[src/rtl/traffic_light_monitor.sv]
// traffic_light_monitor: passive checker on the four-way light bus.
// Decodes the N/S/E/W light codes into the active direction and phase, then
// flags illegal codes, conflicting greens, out-of-order phases and wrong run
// lengths. Every output is registered, so it reflects the previous sample.
//
// Ports:
//   clk, reset          clock; synchronous active-high reset
//   N/S/E/W_light[2:0]  light codes: 001 green, 010 yellow, 100 red
//   clr_err             clears err_sticky and err_count
//   active_dir[1:0]     decoded non-red direction (0 N, 1 W, 2 S, 3 E)
//   phase               0 green, 1 yellow
//   locked              monitor is synchronised to the light sequence
//   err_code            pulse: illegal code or all directions red
//   err_conflict        pulse: two or more directions non-red
//   err_order           pulse: illegal phase transition
//   err_timing          pulse: wrong run length
//   err_sticky          set by any error
//   err_count[7:0]      number of error cycles, saturating at 255
module traffic_light_monitor #(
   parameter int unsigned GREEN_CYCLES  = 16,
   parameter int unsigned YELLOW_CYCLES = 4
) (
   input  logic       clk,
   input  logic       reset,
   input  logic [2:0] N_light,
   input  logic [2:0] S_light,
   input  logic [2:0] E_light,
   input  logic [2:0] W_light,
   input  logic       clr_err,
   output logic [1:0] active_dir,
   output logic       phase,
   output logic       locked,
   output logic       err_code,
   output logic       err_conflict,
   output logic       err_order,
   output logic       err_timing,
   output logic       err_sticky,
   output logic [7:0] err_count
);

   localparam logic [2:0] CODE_GREEN  = 3'b001;
   localparam logic [2:0] CODE_YELLOW = 3'b010;
   localparam logic [2:0] CODE_RED    = 3'b100;
   localparam logic [7:0] GREEN_LEN   = 8'(GREEN_CYCLES);
   localparam logic [7:0] YELLOW_LEN  = 8'(YELLOW_CYCLES);
   localparam logic [7:0] CNT_MAX     = 8'hFF;

   typedef enum logic {SYNC, LOCKED} state_t;

   state_t     state_q, state_d;
   logic [7:0] run_len_q, run_len_d;
   logic [1:0] prev_dir_q, prev_dir_d;
   logic       prev_phase_q, prev_phase_d;
   logic       prev_valid_q, prev_valid_d;
   logic       overstay_q, overstay_d;
   logic [1:0] active_dir_q, active_dir_d;
   logic       phase_q, phase_d;
   logic       locked_q, locked_d;
   logic       err_code_q, err_code_d;
   logic       err_conflict_q, err_conflict_d;
   logic       err_order_q, err_order_d;
   logic       err_timing_q, err_timing_d;
   logic       err_sticky_q, err_sticky_d;
   logic [7:0] err_count_q, err_count_d;

   // Direction index order matches active_dir encoding: N, W, S, E
   logic [2:0] code_c [4];
   assign code_c[0] = N_light;
   assign code_c[1] = W_light;
   assign code_c[2] = S_light;
   assign code_c[3] = E_light;

   logic       illegal_c, all_red_c, valid_c;
   logic [2:0] nonred_cnt_c;
   logic [1:0] samp_dir_c;
   logic       samp_phase_c;

   // Per-sample decode
   always_comb begin
      illegal_c    = 1'b0;
      all_red_c    = 1'b1;
      nonred_cnt_c = 3'd0;
      samp_dir_c   = 2'd0;
      samp_phase_c = 1'b0;
      for (int i = 0; i < 4; i++) begin
         if (code_c[i] != CODE_RED) all_red_c = 1'b0;
         if (code_c[i] != CODE_GREEN && code_c[i] != CODE_YELLOW && code_c[i] != CODE_RED) begin
            illegal_c = 1'b1;
         end else if (code_c[i] != CODE_RED) begin
            nonred_cnt_c = nonred_cnt_c + 3'd1;
            samp_dir_c   = 2'(i);
            samp_phase_c = (code_c[i] == CODE_YELLOW);
         end
      end
      valid_c = !illegal_c && (nonred_cnt_c == 3'd1);
   end

   logic [7:0] cur_len_c, prev_len_c;
   logic       same_c, legal_step_c, any_err_c;
   logic       sticky_base_c;
   logic [7:0] count_base_c;

   // Sequence tracking and error accounting
   always_comb begin
      state_d        = state_q;
      run_len_d      = run_len_q;
      prev_dir_d     = prev_dir_q;
      prev_phase_d   = prev_phase_q;
      prev_valid_d   = prev_valid_q;
      overstay_d     = overstay_q;
      active_dir_d   = active_dir_q;
      phase_d        = phase_q;
      locked_d       = locked_q;
      err_code_d     = illegal_c || all_red_c;
      err_conflict_d = (nonred_cnt_c >= 3'd2);
      err_order_d    = 1'b0;
      err_timing_d   = 1'b0;

      cur_len_c    = samp_phase_c ? YELLOW_LEN : GREEN_LEN;
      prev_len_c   = prev_phase_q ? YELLOW_LEN : GREEN_LEN;
      same_c       = (samp_dir_c == prev_dir_q) && (samp_phase_c == prev_phase_q);
      // green -> same-direction yellow, or yellow -> next-direction green
      legal_step_c = (!prev_phase_q && samp_phase_c && samp_dir_c == prev_dir_q) ||
                     (prev_phase_q && !samp_phase_c && samp_dir_c == 2'(prev_dir_q + 2'd1));

      if (!valid_c) begin
         prev_valid_d = 1'b0;
         locked_d     = 1'b0;
         state_d      = SYNC;
         run_len_d    = 8'd0;
      end else begin
         unique case (state_q)
            SYNC: begin
               if (prev_valid_q && !same_c) begin
                  state_d    = LOCKED;
                  locked_d   = 1'b1;
                  run_len_d  = 8'd1;
                  overstay_d = 1'b0;
               end
            end
            LOCKED: begin
               if (same_c) begin
                  if (run_len_q != CNT_MAX) run_len_d = run_len_q + 8'd1;
                  // run_len reaches E+1 on this sample
                  if (run_len_q == cur_len_c && run_len_q != CNT_MAX && !overstay_q) begin
                     err_timing_d = 1'b1;
                     overstay_d   = 1'b1;
                  end
               end else begin
                  err_order_d  = !legal_step_c;
                  err_timing_d = (run_len_q < prev_len_c);
                  run_len_d    = 8'd1;
                  overstay_d   = 1'b0;
               end
            end
            default: state_d = SYNC;
         endcase
         active_dir_d = samp_dir_c;
         phase_d      = samp_phase_c;
         prev_dir_d   = samp_dir_c;
         prev_phase_d = samp_phase_c;
         prev_valid_d = 1'b1;
      end

      // Clear happens first so an error in the same cycle still counts
      any_err_c     = err_code_d || err_conflict_d || err_order_d || err_timing_d;
      sticky_base_c = clr_err ? 1'b0 : err_sticky_q;
      count_base_c  = clr_err ? 8'd0 : err_count_q;
      err_sticky_d  = sticky_base_c || any_err_c;
      err_count_d   = count_base_c;
      if (any_err_c && count_base_c != CNT_MAX) err_count_d = count_base_c + 8'd1;
   end

   // State and output registers
   always_ff @(posedge clk) begin
      if (reset) begin
         state_q        <= SYNC;
         run_len_q      <= 8'd0;
         prev_dir_q     <= 2'd0;
         prev_phase_q   <= 1'b0;
         prev_valid_q   <= 1'b0;
         overstay_q     <= 1'b0;
         active_dir_q   <= 2'd0;
         phase_q        <= 1'b0;
         locked_q       <= 1'b0;
         err_code_q     <= 1'b0;
         err_conflict_q <= 1'b0;
         err_order_q    <= 1'b0;
         err_timing_q   <= 1'b0;
         err_sticky_q   <= 1'b0;
         err_count_q    <= 8'd0;
      end else begin
         state_q        <= state_d;
         run_len_q      <= run_len_d;
         prev_dir_q     <= prev_dir_d;
         prev_phase_q   <= prev_phase_d;
         prev_valid_q   <= prev_valid_d;
         overstay_q     <= overstay_d;
         active_dir_q   <= active_dir_d;
         phase_q        <= phase_d;
         locked_q       <= locked_d;
         err_code_q     <= err_code_d;
         err_conflict_q <= err_conflict_d;
         err_order_q    <= err_order_d;
         err_timing_q   <= err_timing_d;
         err_sticky_q   <= err_sticky_d;
         err_count_q    <= err_count_d;
      end
   end

   assign active_dir   = active_dir_q;
   assign phase        = phase_q;
   assign locked       = locked_q;
   assign err_code     = err_code_q;
   assign err_conflict = err_conflict_q;
   assign err_order    = err_order_q;
   assign err_timing   = err_timing_q;
   assign err_sticky   = err_sticky_q;
   assign err_count    = err_count_q;

endmodule

[config.mk]
export PLATFORM = ihp-sg13g2
export DESIGN_NAME = traffic_light_monitor
export DESIGN_NICKNAME = d
export VERILOG_FILES = /design/src/rtl/traffic_light_monitor.sv
export SDC_FILE = /design/constraint.sdc
export NUM_CORES = 1
export LEC_CHECK = 0
export ABC_AREA = 0
export BUFFER_PORTS_ARGS = -buffer_cell sg13g2_buf_2
export CORE_UTILIZATION = 45
export CTS_CLUSTER_SIZE = 6
export DETAILED_ROUTE_END_ITERATION = 10
export GPL_TIMING_DRIVEN = 0
export PLACE_DENSITY = 0.65
export SLEW_MARGIN = 40
export SYNTH_ARGS = -nofsm -noshare
export SYNTH_HDL_FRONTEND = slang
export SYNTH_SLANG_ARGS = --single-unit
[constraint.sdc]
create_clock -name clk -period 3.82 [get_ports clk]
set_input_delay 0.191 -clock clk [delete_from_list [all_inputs] [get_ports clk]]
set_output_delay 0.191 -clock clk [all_outputs]
set_load 0.005 [all_outputs]
==> results.tsv <==
metric	value	unit
max-cap violations	0	
period utilization	0.491	
clock period minus worst slack	1880	ps
final cell count without fillers	345	
Worst-Skew Late Latency	200	ps
# hold bufs at CTS	0	
largest net degree at the start of global routing	9	
Post-Synthesis Cell Area	3750	sq um
max-fanout violation count	0	
total global-route track usage	0.0666	
# Taps	0	
Ant. Diodes	0	
die width	126	um
setup slack after layout	1940	ps
Worst-Margin Slew	284	ps
share of cells above drive strength 1	0.113	
row cnt	23	
Post-DRT Antenna Nets	0	
FF+latch count, synth	28	
worst-path maximum fanout	8	
critical path type	in -> reg	
Core Area	7890	sq um
clk_skew	8.37	ps
Top Ports	32	
commonest non-fill, non-tap cell in the layout	buf_2	
total power	579	uW
Slew headroom	0.887	
YS warnings	1	
die area	16000	sq um
Pre-Repair DR Iteration Count	4	
Vias	2097	
sequential element share of the synthesized area	0.365	
crit path launch type	primary input	
Core Util, Final	0.554	
pre-CTS WS	1760	ps
Worst Setup End Kind	flip-flop	
crit path DAT	1950	ps
drt via density	6.08	
Worst R2R Setup Slack	2030	ps
final wirelength	7.51	mm
vias in the first global route	2084	
DR iter-0 viols	115	
Peak VDD IR	1.37	mV
CTS tree	built	
Leakage	0.231	uW
pwr dens	132	nW/um^2
Max Clock Freq	533	MHz
Syn Inst Count	273	
global-route wire length before repair	12.1	mm
Most used DFF post-synth	dfrbpq_1	
Max Transition Viols Final	0	
I/O Buffers	31	
commonest cells after routing, fill and taps aside	buf_2, dfrbpq_1, tiehi	
CTS H-tree lvls	2	
root buf cell	buf_4	
Mean Syn Cell Area	13.8	sq um
unrepaired setup endpoints after global routing	no	
CTS Buf Count	5	
detailed placement HPWL	5.84	mm
Hold Crit Class	in -> reg	
initial antenna violation count	0	
outcome	completed	
# fillers	479	
Synth cell types	29	
cts repair resizes	0	
starting density of the core	0.476	
Die H	126	um
final hold viol count	0	
Post-CTS Setup Bufs	0	
# nets final	362	
Placed Cells	340	
Clock Tree Buf Depth	2	
WL per Instance	21.8	um
final setup fails	0	
P&R area growth vs syn	16.4	%
CTS sink cnt	28	
gpl congestion	0.452	
Congestion Overflow GR	0	
Remaining DRCs	0	
Setup TNS	0	ps
clk slew on worst S/H paths	50	ps
Req. time, crit path	3900	ps
[where the power goes]
group          switching, uW  internal [uW]
clock network           62.3           48.5
logic                   42.8           25.2
registers               1.30            398
[worst max-delay path: stages]
cell     delay [ps]
buf_2            90
xor2_1          150
a22oi_1         230
nand4_1         240
and2_1          150
nor2_1          240
and2_1          150
buf_2            70
buf_1           170
nand4_1         170
a21oi_1          90
[cells by family after synthesis]
group,count (synthesis),synth area share
AND/OR/NAND/NOR,139,0.349
buffers and inverters,27,0.0435
AO/OA/AOI/OAI,66,0.186
XOR/XNOR,5,0.0193
other,1,0.00193
flip-flops,28,0.365
multiplexers,7,0.0343
[cell usage after synthesis (3+ instances only)]
library cell | count | share of area
dfrbpq_1 | 28 | 0.37
a21oi_1 | 22 | 0.053
nand2_1 | 22 | 0.043
nor2_1 | 20 | 0.039
inv_1 | 19 | 0.028
and2_1 | 17 | 0.041
nand4_1 | 17 | 0.049
a22oi_1 | 13 | 0.038
o21ai_1 | 13 | 0.031
a21o_1 | 12 | 0.041
nand3_1 | 12 | 0.029
nor3_1 | 11 | 0.027
nand2b_1 | 9 | 0.022
buf_1 | 7 | 0.014
a221oi_1 | 6 | 0.023
and4_1 | 6 | 0.023
mux2_1 | 6 | 0.029
nand3b_1 | 6 | 0.020
and3_1 | 5 | 0.017
nor4_1 | 4 | 0.012
xor2_1 | 4 | 0.015
nor2b_1 | 3 | 0.0073
or2_1 | 3 | 0.0073
or3_1 | 3 | 0.010
[routing by layer]
| metal | track usage | routed length (um) | up-vias | part of all wire |
|---|---|---|---|---|
| Metal1 | - | - | 1132 | - |
| Metal2 | 0.174 | 4140 | 937 | 0.55 |
| Metal3 | 0.102 | 3250 | 28 | 0.43 |
| Metal4 | 0 | 115 | 0 | 0.015 |
| Metal5 | 0 | 0 | - | 0 |
[through the flow]
step | hold slack, ps | cell area, sq um
2_1_floorplan | 269 | 3950
4_1_cts | 210 | 4370
3_5_place_dp | 292 | 4300
3_3_place_gp | 285 | 4230
5_1_grt | 208 | 4370
6_report | 224 | 4370
[final cells by class]
cell class	instances	area, sq um	area share
plain buffers	8	59.9	0.0137
clock buffers	5	72.6	0.0166
flip-flops and latches	28	1370	0.314
multi-input cells	217	2210	0.506
tie cells	28	203	0.0465
repair buffers	40	347	0.0793
inverters	19	103	0.0237
[final timing paths]
path / from / cells after the start / end
max: E_light[0] / 11 / run_len_q[4]
max reg2reg: active_dir[1] / 10 / run_len_q[4]
min: reset / 3 / err_code
min reg2reg: locked / 2 / locked
Note: power is estimated with default switching activity, not from simulation.
